--- config.mk ---
export PLATFORM = ihp-sg13g2
export DESIGN_NAME = uart_rx_deser_param_flat
export DESIGN_NICKNAME = d
export VERILOG_FILES = /design/src/rtl/uart_rx_deser_param_if.sv /design/src/rtl/uart_rx_deser_param.sv /design/src/flat_wrapper.sv
export SDC_FILE = /design/constraint.sdc
export NUM_CORES = 1
export LEC_CHECK = 0
export CELL_PAD_IN_SITES_DETAIL_PLACEMENT = 1
export CELL_PAD_IN_SITES_GLOBAL_PLACEMENT = 1
export CORE_MARGIN = 18
export CORE_UTILIZATION = 45
export DETAILED_ROUTE_END_ITERATION = 8
export DONT_BUFFER_PORTS = 1
export GPL_ROUTABILITY_DRIVEN = 1
export PLACE_DENSITY_LB_ADDON = 0.3
export SYNTH_ARGS = -nofsm -noshare
export SYNTH_HDL_FRONTEND = slang
export SYNTH_SLANG_ARGS = --single-unit
--- constraint.sdc ---
create_clock -name Clk -period 3.5 [get_ports Clk]
set_input_delay 0.35 -clock Clk [delete_from_list [all_inputs] [get_ports Clk]]
set_output_delay 0.35 -clock Clk [all_outputs]
set_load 0.05 [all_outputs]
--- src/rtl/uart_rx_deser_param_if.sv ---
// Bus between the RX bit sampler / RX FSM and the parametrised deserializer.
// The sampler side (master) drives strobe, bit and frame config; the deserializer (slave) returns the word.
interface uart_rx_deser_param_if #(
  parameter int DATA_WIDTH = 8,
  parameter int LEN_W      = $clog2(DATA_WIDTH + 1)
);
  // Handshake: Deser_en qualifies Sampled_bit in the same cycle and there is no backpressure;
  // Data_valid is a one-cycle pulse with no ready, Parallel_data/Par_err hold until the next pulse.
  logic                  Deser_clr;
  logic                  Deser_en;
  logic                  Sampled_bit;
  logic [LEN_W-1:0]      Data_len;
  logic                  Msb_first;
  logic                  Par_en;
  logic                  Par_type;
  logic [DATA_WIDTH-1:0] Parallel_data;
  logic                  Data_valid;
  logic                  Par_err;
  logic [LEN_W-1:0]      Bit_cnt;
  logic                  Busy;
  logic [1:0]            Dbg_state;

  modport master (
    output Deser_clr, Deser_en, Sampled_bit, Data_len, Msb_first, Par_en, Par_type,
    input  Parallel_data, Data_valid, Par_err, Bit_cnt, Busy, Dbg_state
  );

  modport slave (
    input  Deser_clr, Deser_en, Sampled_bit, Data_len, Msb_first, Par_en, Par_type,
    output Parallel_data, Data_valid, Par_err, Bit_cnt, Busy, Dbg_state
  );
endinterface

--- src/rtl/uart_rx_deser_param.sv ---
// UART RX deserializer: runtime frame length, LSB/MSB-first placement, optional parity check.
// Completed word is held on Parallel_data with a one-cycle Data_valid pulse.
module uart_rx_deser_param #(
  parameter  int DATA_WIDTH = 8,
  localparam int LEN_W      = $clog2(DATA_WIDTH + 1)
) (
  input logic                   Clk,
  input logic                   Rst,
  uart_rx_deser_param_if.slave  bus
);

  typedef enum logic [1:0] {
    S_IDLE    = 2'd0,
    S_COLLECT = 2'd1,
    S_PARITY  = 2'd2
  } state_t;

  state_t                r_state;
  logic [DATA_WIDTH-1:0] r_shift;
  logic [DATA_WIDTH-1:0] r_data;
  logic [LEN_W-1:0]      r_cnt;
  logic [LEN_W-1:0]      r_len;
  logic                  r_msb;
  logic                  r_par_en;
  logic                  r_par_type;
  logic                  r_valid;
  logic                  r_par_err;

  logic                  w_idle;
  logic [LEN_W-1:0]      w_len_in;
  logic [LEN_W-1:0]      w_len;
  logic                  w_msb;
  logic                  w_par_en;
  logic [LEN_W-1:0]      w_cnt_inc;
  logic [LEN_W-1:0]      w_pos;
  logic                  w_last;
  logic                  w_par_exp;
  logic [DATA_WIDTH-1:0] w_shift_nxt;

  // In IDLE the first bit is placed using the live config, which is latched on the same edge.
  assign w_idle    = (r_state == S_IDLE);
  assign w_len_in  = (bus.Data_len == '0 || bus.Data_len > LEN_W'(DATA_WIDTH))
                     ? LEN_W'(DATA_WIDTH) : bus.Data_len;
  assign w_len     = w_idle ? w_len_in      : r_len;
  assign w_msb     = w_idle ? bus.Msb_first : r_msb;
  assign w_par_en  = w_idle ? bus.Par_en    : r_par_en;
  assign w_cnt_inc = r_cnt + LEN_W'(1);
  assign w_pos     = w_msb ? (w_len - w_cnt_inc) : r_cnt;
  assign w_last    = (w_cnt_inc == w_len);
  assign w_par_exp = (^r_shift) ^ r_par_type;

  always_comb begin
    w_shift_nxt = r_shift;
    for (int i = 0; i < DATA_WIDTH; i++) begin
      if (LEN_W'(i) == w_pos) w_shift_nxt[i] = bus.Sampled_bit;
    end
  end

  always_ff @(posedge Clk or negedge Rst) begin
    if (!Rst) begin
      r_state    <= S_IDLE;
      r_shift    <= '0;
      r_data     <= '0;
      r_cnt      <= '0;
      r_len      <= '0;
      r_msb      <= 1'b0;
      r_par_en   <= 1'b0;
      r_par_type <= 1'b0;
      r_valid    <= 1'b0;
      r_par_err  <= 1'b0;
    end else begin
      r_valid <= 1'b0;
      if (bus.Deser_clr) begin
        r_state <= S_IDLE;
        r_shift <= '0;
        r_cnt   <= '0;
      end else if (bus.Deser_en) begin
        case (r_state)
          S_IDLE, S_COLLECT: begin
            if (w_idle) begin
              r_len      <= w_len_in;
              r_msb      <= bus.Msb_first;
              r_par_en   <= bus.Par_en;
              r_par_type <= bus.Par_type;
            end
            if (w_last && !w_par_en) begin
              r_data    <= w_shift_nxt;
              r_par_err <= 1'b0;
              r_valid   <= 1'b1;
              r_shift   <= '0;
              r_cnt     <= '0;
              r_state   <= S_IDLE;
            end else begin
              r_shift <= w_shift_nxt;
              r_cnt   <= w_cnt_inc;
              r_state <= w_last ? S_PARITY : S_COLLECT;
            end
          end
          S_PARITY: begin
            r_data    <= r_shift;
            r_par_err <= (bus.Sampled_bit != w_par_exp);
            r_valid   <= 1'b1;
            r_shift   <= '0;
            r_cnt     <= '0;
            r_state   <= S_IDLE;
          end
          default: r_state <= S_IDLE;
        endcase
      end
    end
  end

  assign bus.Parallel_data = r_data;
  assign bus.Data_valid    = r_valid;
  assign bus.Par_err       = r_par_err;
  assign bus.Bit_cnt       = r_cnt;
  assign bus.Busy          = (r_state != S_IDLE);
  assign bus.Dbg_state     = r_state;

endmodule

--- src/flat_wrapper.sv ---
// flat-port wrapper written by rule: the top's interface ports become plain ports
module uart_rx_deser_param_flat 
#(
  parameter  int DATA_WIDTH = 8,
  localparam int LEN_W      = $clog2(DATA_WIDTH + 1)
)
  (Clk, Rst, bus_Deser_clr, bus_Deser_en, bus_Sampled_bit, bus_Data_len, bus_Msb_first, bus_Par_en, bus_Par_type, bus_Parallel_data, bus_Data_valid, bus_Par_err, bus_Bit_cnt, bus_Busy, bus_Dbg_state);
  uart_rx_deser_param_if #(.DATA_WIDTH(DATA_WIDTH)) bus_i ();
  input logic Clk;
  input logic Rst;
  input wire logic [$bits(bus_i.Deser_clr)-1:0] bus_Deser_clr;
  input wire logic [$bits(bus_i.Deser_en)-1:0] bus_Deser_en;
  input wire logic [$bits(bus_i.Sampled_bit)-1:0] bus_Sampled_bit;
  input wire logic [$bits(bus_i.Data_len)-1:0] bus_Data_len;
  input wire logic [$bits(bus_i.Msb_first)-1:0] bus_Msb_first;
  input wire logic [$bits(bus_i.Par_en)-1:0] bus_Par_en;
  input wire logic [$bits(bus_i.Par_type)-1:0] bus_Par_type;
  output wire logic [$bits(bus_i.Parallel_data)-1:0] bus_Parallel_data;
  output wire logic [$bits(bus_i.Data_valid)-1:0] bus_Data_valid;
  output wire logic [$bits(bus_i.Par_err)-1:0] bus_Par_err;
  output wire logic [$bits(bus_i.Bit_cnt)-1:0] bus_Bit_cnt;
  output wire logic [$bits(bus_i.Busy)-1:0] bus_Busy;
  output wire logic [$bits(bus_i.Dbg_state)-1:0] bus_Dbg_state;
  assign bus_i.Deser_clr = bus_Deser_clr;
  assign bus_i.Deser_en = bus_Deser_en;
  assign bus_i.Sampled_bit = bus_Sampled_bit;
  assign bus_i.Data_len = bus_Data_len;
  assign bus_i.Msb_first = bus_Msb_first;
  assign bus_i.Par_en = bus_Par_en;
  assign bus_i.Par_type = bus_Par_type;
  assign bus_Parallel_data = bus_i.Parallel_data;
  assign bus_Data_valid = bus_i.Data_valid;
  assign bus_Par_err = bus_i.Par_err;
  assign bus_Bit_cnt = bus_i.Bit_cnt;
  assign bus_Busy = bus_i.Busy;
  assign bus_Dbg_state = bus_i.Dbg_state;
  uart_rx_deser_param #(.DATA_WIDTH(DATA_WIDTH)) u_core (.Clk(Clk), .Rst(Rst), .bus(bus_i));
endmodule
==> summary.md, run 1 <==
| Metric | Value |
|---|---|
| CP startpoint kind | `flip-flop` |
| Filler cells | `around 590` |
| TritonCTS clock tree | `done` |
| Core area | `8580 sq um` |
| Worst-margin pin slew | `0.374 ns` |
| Flop-to-flop setup slack | `1.10 ns` |
| Number of clock sinks seen by CTS | `31` |
| Arrival time at the worst endpoint | `between 2 and 3 ns` |
| Critical path data required time | `approximately 3.6 ns` |
| Largest net degree at the start of global routing | `32` |
| Worst hold slack | `0.189 ns` |
| Mean post-synth cell area | `14.9 sq um` |
| Synth top area share | `37.5%` |
| Final Cycle Share | `between 60% and 70%` |
| RSZ-0062 raised after global routing | `no` |
| Post-route minimum period | `2.40 ns` |
| Max cap viols | `0` |
| Initial antenna violation count | `0` |
| Synth top area cells | `dfrbpq_1, o21ai_1, xnor2_1` |
| Synthesis-stage register bit count | `31` |
| Final Hold Viols | `0` |
| Post-cts gate resize count | `0` |
| HP Class | `input pin to flip-flop` |
| Metal4 routed WL | `313 microns` |
| Drt via density | `7.11` |
| Mapped cell area | `4050 sq um` |
| F_max | `approximately 420 MHz` |
| 1st-iter DRT viols | `121` |
| Worst-Skew Late Latency | `0.23 ns` |
| DR pass1 iterations | `4` |
| Worst vdd ir | `0.00165 V` |
| Slew headroom | `85.1%` |
| Crit path kind | `flip-flop to flip-flop` |
| Final instance count without filler cells | `284` |
| Chip Width | `131 microns` |
| Proportion of layout cells with a drive suffix above 1 | `6.69%` |
| Post-CTS Setup Bufs | `0` |
| P_leak | `267 nW` |
| Wire length on Metal2 | `about 4.3 mm` |
| Cell mode on critical path | `buf_1` |
| Reg2reg path depth | `11` |
| Max-fanout violation count | `0` |
| Finished Cell Area | `4150 sq um` |
| Instance area after placement | `4020 sq um` |
| Syn Nets | `284` |
| Post-Synthesis Cells | `272` |
| Tapcells | `0` |
| Final setup vio count | `0` |
| Status | `finished clean` |
| Tot Pwr | `0.000931 W` |
| P per Cell Area | `around 220 nW/um^2` |
| GRT Util Overall | `7.16%` |
| # DRC | `0` |
| Pins Over Slew Limit | `0` |
| Top FF cell, synth | `dfrbpq_1` |
| Nets | `297` |
| Io pins | `29` |
| PortBufs | `0` |
| Crit path cell chain | `nor2_2 -> buf_1 -> mux2_2 -> nor4_1 -> nor2_1 -> nand3_1 -> and4_1 -> buf_1 -> buf_1 -> and4_1 -> or3_1` |
| Leading area contributor after synthesis | `dfrbpq_1` |
| Site Rows | `24` |
| Slowest CP cell | `dfrbpq_1` |
| CTS max path bufs | `2` |
| CTS clk-pin slew, worst paths | `0.03 ns` |
| CTS Buf Count | `9` |
| Routed vias | `2020` |
| Cell depth of the worst hold path | `1` |
| WL/cell | `29.7 microns` |
| # hold bufs at CTS | `0` |
| Routed wire length | `8.43 mm` |
| CP endpoint kind | `flip-flop` |
| P&R area growth vs syn | `2.46%` |
| Antenna-violating nets left | `0` |
| Wire length on Metal3 | `3.86 mm` |
| Skew final | `a little under 0.009 ns` |
| Die area | `between 15000 and 20000 sq um` |
| Sequential share of the synthesized area | `37.5%` |
| Library cells used by synthesis | `34` |
| Die H | `131 microns` |
| Syn. warnings | `1` |
| First-pass GRT wire length | `13.7 mm` |
| CP Max Fanout | `8` |
| RePlAce Congestion | `~0.47` |
| Diode count | `0` |
| Grt ovf | `0` |
| CTS root buf | `buf_4` |
| Initial core utilization | `47.3%` |
| Cells after DPL | `274` |
| Slowest Stage Delay on Critical Path | `0.35 ns` |
| Setup Total Neg Slack | `0 ns` |
| Htree depth | `3` |
| DP HPWL | `6.39 mm` |
| Vias in the first global route | `2129` |
==> cell type report <==
type | instances | area (sq um) | share of cell area, %
clock buffers | 9 | 131 | 3.15
clock inverters | 1 | 5.44 | 0.131
inverters | 24 | 132 | 3.19
multi-input cells | 204 | 2260 | 54.3
flip-flops and latches | 31 | 1520 | 36.6
repair buffers | 15 | 109 | 2.62
==> flip-flops by register name, summed over array words and instances, names as in the netlist <==
register and count:
u_core.r_len 4, u_core.r_par_type 1, u_core.r_par_en 1, u_core.bus.Data_valid 1, u_core.bus.Parallel_data 8, u_core.r_msb 1
u_core.bus.Par_err 1, u_core.bus.Dbg_state 2, u_core.r_shift 8, u_core.bus.Bit_cnt 4
==> synthesized netlist by cell type, types with 2 or more instances <==
cell      number
a22oi_1       11
nand3b_1       2
and2_1         2
nand2b_1       5
dfrbpq_1      31
xnor2_1       15
a21o_1         3
inv_1         23
nor2_1        17
a21oi_1        8
or3_1          9
buf_2          6
nor2b_1        8
buf_8          2
buf_1          4
mux2_2         4
nor4_1         5
and3_1         9
nand4_1        5
mux2_1        11
nand3_1       13
and4_1         9
nand2_2        2
nand2_1       20
o21ai_1       28
a221oi_1       9
nor3_1         4
==> cell usage in the layout, fill, tap and decap left out, types with 9 or more instances in the layout <==
cell type,synthesis,final
nand2_1,20,20
buf_4,1,9
and3_1,9,9
a22oi_1,11,11
or3_1,9,9
xnor2_1,15,15
mux2_1,11,11
buf_1,4,15
nor2_1,17,17
inv_1,23,24
nand3_1,13,13
dfrbpq_1,31,31
and4_1,9,9
a221oi_1,9,9
o21ai_1,28,28
==> final timing paths <==
| path | start | endpoint |
|---|---|---|
| worst max-delay path | u_core.bus.Dbg_state[0] | u_core.bus.Parallel_data[6] |
| worst min-delay path | bus_Deser_clr | u_core.bus.Dbg_state[1] |
| worst max register to register | u_core.bus.Dbg_state[0] | u_core.bus.Parallel_data[6] |
| worst min register to register | u_core.r_len[2] | u_core.r_len[2] |
| max in group asynchronous | Rst | u_core.r_len[1] |
| min in group asynchronous | Rst | u_core.bus.Bit_cnt[3] |
==> where the power goes <==
part	internal (W)	total (W)	switching, W
clock network	0.0000946	0.000180	0.0000849
logic	0.0000758	0.000183	0.000107
registers	0.000524	0.000568	0.0000438
total	0.000695	0.000931	0.000236
==> metal layers <==
layer   global-route usage [%]  part of all wire (%)
Metal5                       0                     0
Metal4                       0                   3.7
Metal2                    18.5                    50
Metal3                    11.1                    46
==> stage by stage <==
| step | util, % | worst slack, ns |
|---|---|---|
| floorplan | - | 1.63 |
| global placement | 46.8 | 1.23 |
| detailed placement | 46.8 | 1.19 |
| CTS | 48.4 | 1.09 |
| global route | 48.4 | 0.890 |
| finish | 48.4 | 1.10 |
==> cells by family after synthesis <==
group           after synthesis  share of synthesized area, %
flops                        31                          37.5
compound gates               60                          15.5
simple gates                113                          27.5
mux                          15                          6.89
buf+inv                      37                          6.85
xor+xnor                     16                          5.73
==> worst max-delay path: cells and delay by family (launching register included) <==
kind                   cells  cell delay, ns
and+or+nand+nor            7            1.14
muxes                      1            0.26
DFF                        1            0.35
buffers and inverters      3            0.52
Power figures use the tool's default switching activity.
==> inputs of run 2 (changes only) <==
--- a/config.mk
+++ b/config.mk
@@ -5,10 +5,11 @@
 export SDC_FILE = /design/constraint.sdc
 export NUM_CORES = 1
 export LEC_CHECK = 0
+export ABC_AREA = 1
 export CELL_PAD_IN_SITES_DETAIL_PLACEMENT = 1
 export CELL_PAD_IN_SITES_GLOBAL_PLACEMENT = 1
 export CORE_MARGIN = 18
-export CORE_UTILIZATION = 45
+export CORE_UTILIZATION = 44
 export DETAILED_ROUTE_END_ITERATION = 8
 export DONT_BUFFER_PORTS = 1
 export GPL_ROUTABILITY_DRIVEN = 1
==> constraint.sdc (replaced) <==
create_clock -name Clk -period 2.2 [get_ports Clk]
set_input_delay 0.22 -clock Clk [delete_from_list [all_inputs] [get_ports Clk]]
set_output_delay 0.22 -clock Clk [all_outputs]
set_load 0.05 [all_outputs]
==> run 2 against run 1 <==
Largest cell class unchanged. First-iteration DRC count decreased by 40%. Worst hold slack got worse by 0.094 ns. Combinational power increased to 4.5 times the previous value.
==> summary.md, run 2 <==
| Metric | Value |
|---|---|
| Flop-to-flop setup slack | `0.33 ns (was 1.10 ns)` |
| Slowest Stage Delay on Critical Path | `0.22 ns (was 0.35 ns)` |
| HP Class | `input pin to asynchronous set/reset pin (was input pin to flip-flop)` |
| GRT Util Overall | `6.93% (was 7.16%)` |
| CTS Buf Count | `9 (unchanged)` |
| Buffers plus inverters on the worst setup path | `2 (was 3)` |
| Die H | `127 microns (was 131 microns)` |
| RePlAce Congestion | `0.489 (was 0.468)` |
| Most frequent cells in the layout | `nand2_1, dfrbpq_1, nor2_1 (was dfrbpq_1, o21ai_1, inv_1)` |
| Top FF cell, synth | `dfrbpq_1 (unchanged)` |
| Die area | `16100 sq um (was 17100 sq um)` |
| P_leak | `237 nW (was 267 nW)` |
| Crit path cell chain | `inv_4 -> nand2_2 -> nand2b_1 -> nand2_1 -> xnor2_1 -> nor2b_1 -> nor2b_1 -> nand2_1 -> nand3_1 -> nand2_2 -> buf_1 -> nand4_1 -> a21oi_1 -> nand2b_1 (was nor2_2 -> buf_1 -> mux2_2 -> nor4_1 -> nor2_1 -> nand3_1 -> and4_1 -> buf_1 -> buf_1 -> and4_1 -> or3_1)` |
| Slew headroom | `89.2% (was 85.1%)` |
| P per Cell Area | `603 nW/um^2 (was 224 nW/um^2)` |
| Mapped cell area | `3620 sq um (was 4050 sq um)` |
| First-pass GRT wire length | `12.2 mm (was 13.7 mm)` |
| Core area | `7850 sq um (was 8580 sq um)` |
| Setup Total Neg Slack | `0 ns (unchanged)` |
| Skew final | `0.00575 ns (was 0.00876 ns)` |
| Library cells used by synthesis | `26 (was 34)` |
| Post-CTS Setup Bufs | `0 (unchanged)` |
| Mean post-synth cell area | `13.5 sq um (was 14.9 sq um)` |
| Worst setup path endpoint | `u_core.r_shift[3] (was u_core.bus.Parallel_data[6])` |
| Drt via density | `6.44 (was 7.11)` |
| Initial core utilization | `46.1% (was 47.3%)` |
| DR pass1 iterations | `4 (unchanged)` |
| Critical path data required time | `2.31 ns (was 3.60 ns)` |
| CTS root buf | `buf_4 (unchanged)` |
| Nets | `300 (was 297)` |
| # DRC | `0 (unchanged)` |
| Most instantiated cells after synthesis | `nand2_1, dfrbpq_1, nor2_1, a21oi_1, inv_1 (was dfrbpq_1, o21ai_1, inv_1, nand2_1, nor2_1)` |
| Proportion of layout cells with a drive suffix above 1 | `11.5% (was 6.69%)` |
| Stages on worst setup path | `14 (was 11)` |
| WL/cell | `25.3 microns (was 29.7 microns)` |
| Tot Pwr | `0.00230 W (was 0.000931 W)` |
| R2R Path End | `u_core.r_shift[3] (was u_core.bus.Parallel_data[6])` |
| Diode count | `0 (unchanged)` |
| Crit path kind | `flip-flop to flip-flop (unchanged)` |
| Synth top area cells | `dfrbpq_1, nand2_1, a21oi_1 (was dfrbpq_1, o21ai_1, xnor2_1)` |
| FF+latch area | `1520 sq um (unchanged)` |
| Htree depth | `3 (unchanged)` |
| RR Startpoint | `u_core.bus.Dbg_state[1] (was u_core.bus.Dbg_state[0])` |
| Tapcells | `0 (unchanged)` |
| F_max | `535 MHz (was 417 MHz)` |
| Final Hold Viols | `0 (unchanged)` |
| CTS max path bufs | `2 (unchanged)` |
| Max-fanout violation count | `0 (unchanged)` |
| Filler cells | `578 (was 593)` |
| Wire length on Metal3 | `3.30 mm (was 3.86 mm)` |
| RSZ-0062 raised after global routing | `no (unchanged)` |
| Final Cycle Share | `85.0% (was 68.6%)` |
| Max cap viols | `0 (unchanged)` |
| Reg2reg path depth | `14 (was 11)` |
| Worst vdd ir | `0.00500 V (was 0.00165 V)` |
| Critical path's top delay family | `simple AND/OR/NAND/NOR gates (unchanged)` |
| Leading area contributor after synthesis | `dfrbpq_1 (unchanged)` |
| Worst-Skew Late Latency | `0.22 ns (was 0.23 ns)` |
| Post-route minimum period | `1.87 ns (was 2.40 ns)` |
| CP endpoint kind | `flip-flop (unchanged)` |
| 1st-iter DRT viols | `72 (was 121)` |
| Number of clock sinks seen by CTS | `31 (unchanged)` |
| Instance area after placement | `3680 sq um (was 4020 sq um)` |
| Metal4 routed WL | `213 microns (was 313 microns)` |
| Worst setup margin | `0.331 ns (was 1.10 ns)` |
| Syn. warnings | `1 (unchanged)` |
| Routed vias | `1848 (was 2020)` |
| Largest net degree at the start of global routing | `32 (unchanged)` |
| Antenna-violating nets left | `0 (unchanged)` |
| Grt ovf | `0 (unchanged)` |
| Post-cts gate resize count | `0 (unchanged)` |
| Post-Synthesis Cells | `268 (was 272)` |
| DP HPWL | `5.63 mm (was 6.39 mm)` |
| Area of the multi-input gates | `1880 sq um (was 2260 sq um)` |
| Final setup vio count | `0 (unchanged)` |
| CP startpoint kind | `flip-flop (unchanged)` |
| Wire length on Metal2 | `3.72 mm (was 4.25 mm)` |
| PortBufs | `0 (unchanged)` |
| CTS clk-pin slew, worst paths | `0.04 ns (was 0.03 ns)` |
| Synth top area share | `42.0% (was 37.5%)` |
| Top-count cell post-synth | `nand2_1 (was dfrbpq_1)` |
| CP Max Fanout | `8 (unchanged)` |
| Arrival time at the worst endpoint | `1.98 ns (was 2.50 ns)` |
| Pins Over Slew Limit | `0 (unchanged)` |
| Synthesis-stage register bit count | `31 (unchanged)` |
| Status | `finished clean (unchanged)` |
| Slowest CP cell | `dfrbpq_1 (unchanged)` |
| Finished Cell Area | `3820 sq um (was 4150 sq um)` |
| Initial antenna violation count | `0 (unchanged)` |
| Io pins | `29 (unchanged)` |
| DP Worst Slack | `0.334 ns (was 1.19 ns)` |
| TritonCTS clock tree | `done (unchanged)` |
| Syn Nets | `280 (was 284)` |
| P&R area growth vs syn | `5.51% (was 2.46%)` |
| Sequential share of the synthesized area | `42.0% (was 37.5%)` |
| Site Rows | `23 (was 24)` |
| Worst-margin pin slew | `0.271 ns (was 0.374 ns)` |
| CP startpoint | `u_core.bus.Dbg_state[1] (was u_core.bus.Dbg_state[0])` |
| Vias in the first global route | `1981 (was 2129)` |
| Routed wire length | `7.25 mm (was 8.43 mm)` |
| Most common cell after layout, fill and taps aside | `nand2_1 (was dfrbpq_1)` |
| # hold bufs at CTS | `0 (unchanged)` |
| Chip Width | `127 microns (was 131 microns)` |
==> run 2: cell types whose count changed after synthesis, moves of 5 or more <==
cell      previous run  this run
or3_1                9         0
mux2_1              11         1
a21oi_1              8        27
nand2_2              2         9
o21ai_1             28        10
and3_1               9         1
buf_2                6         1
nor4_1               5         0
nor2_1              17        28
nand4_1              5        22
a22oi_1             11         1
nand2_1             20        55
a221oi_1             9         0
and4_1               9         0
==> run 2: worst min path at each step <==
stage                     from  cells past startpoint           endpoint  slack [ns]
3_5_place_dp   u_core.r_len[2]                      2    u_core.r_len[2]        0.29
5_1_grt                    Rst                      0  u_core.r_shift[1]        0.08
2_1_floorplan  u_core.r_len[1]                      2    u_core.r_len[1]        0.28
4_1_cts                    Rst                      0  u_core.r_shift[1]         0.1
6_report                   Rst                      0  u_core.r_shift[1]         0.1
3_3_place_gp   u_core.r_par_en                      2    u_core.r_par_en        0.29
==> run 2: final cells by class <==
class / instances / area share (%)
multi-input combinational: 203 / 49.3
timing repair buffer: 14 / 2.66
clock inverter: 1 / 0.143
inverter: 29 / 4.70
sequential: 31 / 39.8
clock buffer: 9 / 3.42
==> run 2: metal layers <==
layer	vias up	track usage, %	share of wire (%)
Metal2	861	17.9	51
Metal4	2	0	2.9
Metal5	-	0	0.21
Metal3	32	10.7	45
Metal1	953	-	-
==> run 2: power breakdown <==
group          total [W]  switching (W)  internal, W
Sequential       0.00119       0.000199     0.000989
Combinational   0.000828       0.000546     0.000282
Clock           0.000287       0.000136     0.000151
Total            0.00230       0.000881      0.00142
==> run 2: stage by stage <==
stage	hold WS [ns]	utilization, %	std cells
after floorplan	0.279	-	268
after global placement	0.289	46.9	277
after detailed placement	0.294	46.9	277
after CTS	0.0958	48.7	287
after global routing	0.0799	48.7	287
final	0.0952	48.7	287
==> run 2: logic make-up (layout without fill, tap and decap cells) <==
family	after synthesis	after routing	synth area share, %
flops	31	31	42.0
compound gates	41	41	10.7
simple gates	148	148	35.6
mux	1	1	0.501
xor+xnor	13	13	5.21
buf+inv	34	53	6.02
==> inputs of run 3 (changes only) <==
--- a/config.mk
+++ b/config.mk
@@ -9,7 +9,7 @@
 export CELL_PAD_IN_SITES_DETAIL_PLACEMENT = 1
 export CELL_PAD_IN_SITES_GLOBAL_PLACEMENT = 1
 export CORE_MARGIN = 18
-export CORE_UTILIZATION = 44
+export CORE_UTILIZATION = 45
 export DETAILED_ROUTE_END_ITERATION = 8
 export DONT_BUFFER_PORTS = 1
 export GPL_ROUTABILITY_DRIVEN = 1
==> constraint.sdc (replaced) <==
create_clock -name Clk -period 1.85 [get_ports Clk]
set_input_delay 0.185 -clock Clk [delete_from_list [all_inputs] [get_ports Clk]]
set_output_delay 0.185 -clock Clk [all_outputs]
set_load 0.05 [all_outputs]
==> run 3 against run 2 <==
Wire length increased by 4.2%. Global-route usage increased by 0.20 points. Combinational power increased by 30%. Non-clock buffer count increased by 17. Via count increased by 1.7%. Critical endpoint is now u_core.bus.Parallel_data[5]. Fmax increased by 7.6%. Worst setup slack got worse by 0.22 ns. Largest cell class unchanged. Worst hold slack got worse by 0.038 ns. Clock power increased by 19%.
==> summary.md, run 3 (synthesis results as in run 2) <==
| Metric | Value |
|---|---|
| Antenna-violating nets left | `0 (unchanged)` |
| Max cap viols | `0 (unchanged)` |
| Worst setup margin | `0.113 ns (was 0.331 ns)` |
| PortBufs | `0 (unchanged)` |
| Core area | `7760 sq um (was 7850 sq um)` |
| Largest net degree at the start of global routing | `32 (unchanged)` |
| First-pass GRT wire length | `12.4 mm (was 12.2 mm)` |
| HP Class | `input pin to asynchronous set/reset pin (unchanged)` |
| Number of clock sinks seen by CTS | `31 (unchanged)` |
| Flop-to-flop setup slack | `0.11 ns (was 0.33 ns)` |
| Routed wire length | `7.56 mm (was 7.25 mm)` |
| # hold bufs at CTS | `0 (unchanged)` |
| Wire length on Metal2 | `4.08 mm (was 3.72 mm)` |
| Vias in the first global route | `1995 (was 1981)` |
| Final Hold Viols | `0 (unchanged)` |
| Die H | `126 microns (was 127 microns)` |
| F_max | `576 MHz (was 535 MHz)` |
| Tot Pwr | `0.00284 W (was 0.00230 W)` |
| DP HPWL | `5.76 mm (was 5.63 mm)` |
| DP Worst Slack | `0.107 ns (was 0.334 ns)` |
| Worst hold slack | `0.0573 ns (was 0.0952 ns)` |
| P_leak | `219 nW (was 237 nW)` |
| Final Cycle Share | `93.9% (was 85.0%)` |
| Site Rows | `23 (unchanged)` |
| Final instance count without filler cells | `304 (was 287)` |
| WL/cell | `24.9 microns (was 25.3 microns)` |
| P per Cell Area | `715 nW/um^2 (was 603 nW/um^2)` |
| Final setup vio count | `0 (unchanged)` |
| Tapcells | `0 (unchanged)` |
| Wire length on Metal3 | `3.43 mm (was 3.30 mm)` |
| Grt ovf | `0 (unchanged)` |
| Post-route minimum period | `1.74 ns (was 1.87 ns)` |
| Pins Over Slew Limit | `0 (unchanged)` |
| Skew final | `0.00488 ns (was 0.00575 ns)` |
| CTS max path bufs | `2 (unchanged)` |
| Worst vdd ir | `0.0140 V (was 0.00500 V)` |
| # DRC | `0 (unchanged)` |
| GRT Util Overall | `7.13% (was 6.93%)` |
| CP Max Fanout | `7 (was 8)` |
| RePlAce Congestion | `0.490 (was 0.489)` |
| CP endpoint kind | `flip-flop (unchanged)` |
| Slew headroom | `89.2% (about the same)` |
| Metal4 routed WL | `49 microns (was 213 microns)` |
| Die area | `15800 sq um (was 16100 sq um)` |
| CP startpoint kind | `flip-flop (unchanged)` |
| CTS root buf | `buf_4 (unchanged)` |
| Io pins | `29 (unchanged)` |
| Initial core utilization | `46.6% (was 46.1%)` |
| Critical path data required time | `1.95 ns (was 2.31 ns)` |
| CTS Buf Count | `9 (unchanged)` |
| Worst-margin pin slew | `0.272 ns (was 0.271 ns)` |
| 1st-iter DRT viols | `88 (was 72)` |
| DR pass1 iterations | `4 (unchanged)` |
| Max-fanout violation count | `0 (unchanged)` |
| Initial antenna violation count | `0 (unchanged)` |
| CTS clk-pin slew, worst paths | `0.04 ns (about the same)` |
| Most frequent cells in the layout | `nand2_1, dfrbpq_1, buf_1 (was nand2_1, dfrbpq_1, nor2_1)` |
| Finished Cell Area | `3970 sq um (was 3820 sq um)` |
| Instance area after placement | `3720 sq um (was 3680 sq um)` |
| Status | `finished clean (unchanged)` |
| Crit path kind | `flip-flop to flip-flop (unchanged)` |
| Arrival time at the worst endpoint | `1.84 ns (was 1.98 ns)` |
| Drt via density | `6.18 (was 6.44)` |
| Most common cell after layout, fill and taps aside | `nand2_1 (unchanged)` |
| Routed vias | `1879 (was 1848)` |
| Diode count | `0 (unchanged)` |
| Nets | `317 (was 300)` |
| Htree depth | `3 (unchanged)` |
| Chip Width | `126 microns (was 127 microns)` |
| Cells after DPL | `282 (was 277)` |
| Proportion of layout cells with a drive suffix above 1 | `13.5% (was 11.5%)` |
| P&R area growth vs syn | `9.62% (was 5.51%)` |
| Worst-Skew Late Latency | `0.22 ns (about the same)` |
| Reg2reg path depth | `14 (unchanged)` |
| TritonCTS clock tree | `done (unchanged)` |
run 3: changes by cell type in the layout (fill, tap and decap cells not counted):
cell / change
a21oi_1: -1
a21oi_2: +1
buf_1: +14
buf_2: +3
nor2_1: -3
nor2_2: +3
nor2b_1: -1
nor2b_2: +1
run 3: area by class of cell:
cell class / count / area [sq um]
clock inverters: 1 / 5.44
repair buffers: 31 / 230
clock buffers: 9 / 131
flip-flops and latches: 31 / 1520
multi-input cells: 203 / 1900
inverters: 29 / 180
fillers: 579 / 3790
run 3: path summary, 6_finish.rpt:
kind                                         start                           to
min reg2reg                        u_core.r_len[2]              u_core.r_len[2]
min in group Clk                      bus_Par_type            u_core.r_par_type
min                                            Rst              u_core.r_par_en
max in group asynchronous                      Rst  u_core.bus.Parallel_data[7]
max                        u_core.bus.Dbg_state[1]  u_core.bus.Parallel_data[5]
max reg2reg                u_core.bus.Dbg_state[1]  u_core.bus.Parallel_data[5]
run 3: repair_timing:
action                     in CTS  in global routing
hold endpoints to repair        0                  0
setup buffers                   0                 12
setup endpoints to repair       0                 13
resized for setup               0                  8
run 3: per-stage QoR:
stage	utilization, %	setup TNS [ns]
6_report	51.1	0
5_1_grt	51.1	-0.170
4_1_cts	49.7	0
3_5_place_dp	47.9	0
3_3_place_gp	47.9	0
2_1_floorplan	-	0
run 3: critical path, cell delays in order, from the launching register on:
cell and delay [ns]:
dfrbpq_1 0.23, nor2_2 0.16, buf_1 0.11, nand2_2 0.06
nand2_1 0.06, xnor2_1 0.12, nor2b_2 0.15, nor2b_1 0.05
nand2_1 0.04, nand3_1 0.23, buf_1 0.14, nand4_1 0.05
nand2_1 0.08, nand3_1 0.06, a21oi_1 0.06
run 3: power breakdown:
part	switching [W]	internal, W
registers	0.000236	0.00118
clock network	0.000162	0.000179
logic	0.000698	0.000386
total	0.00110	0.00174
run 3: metal layers:
metal   global-route usage, %  share of wire [%]  vias up
Metal1                      -                  -      987
Metal2                   18.2                 54      870
Metal3                   11.2                 45       22
Metal4                      0               0.65        0
Metal5                      0                  0        -
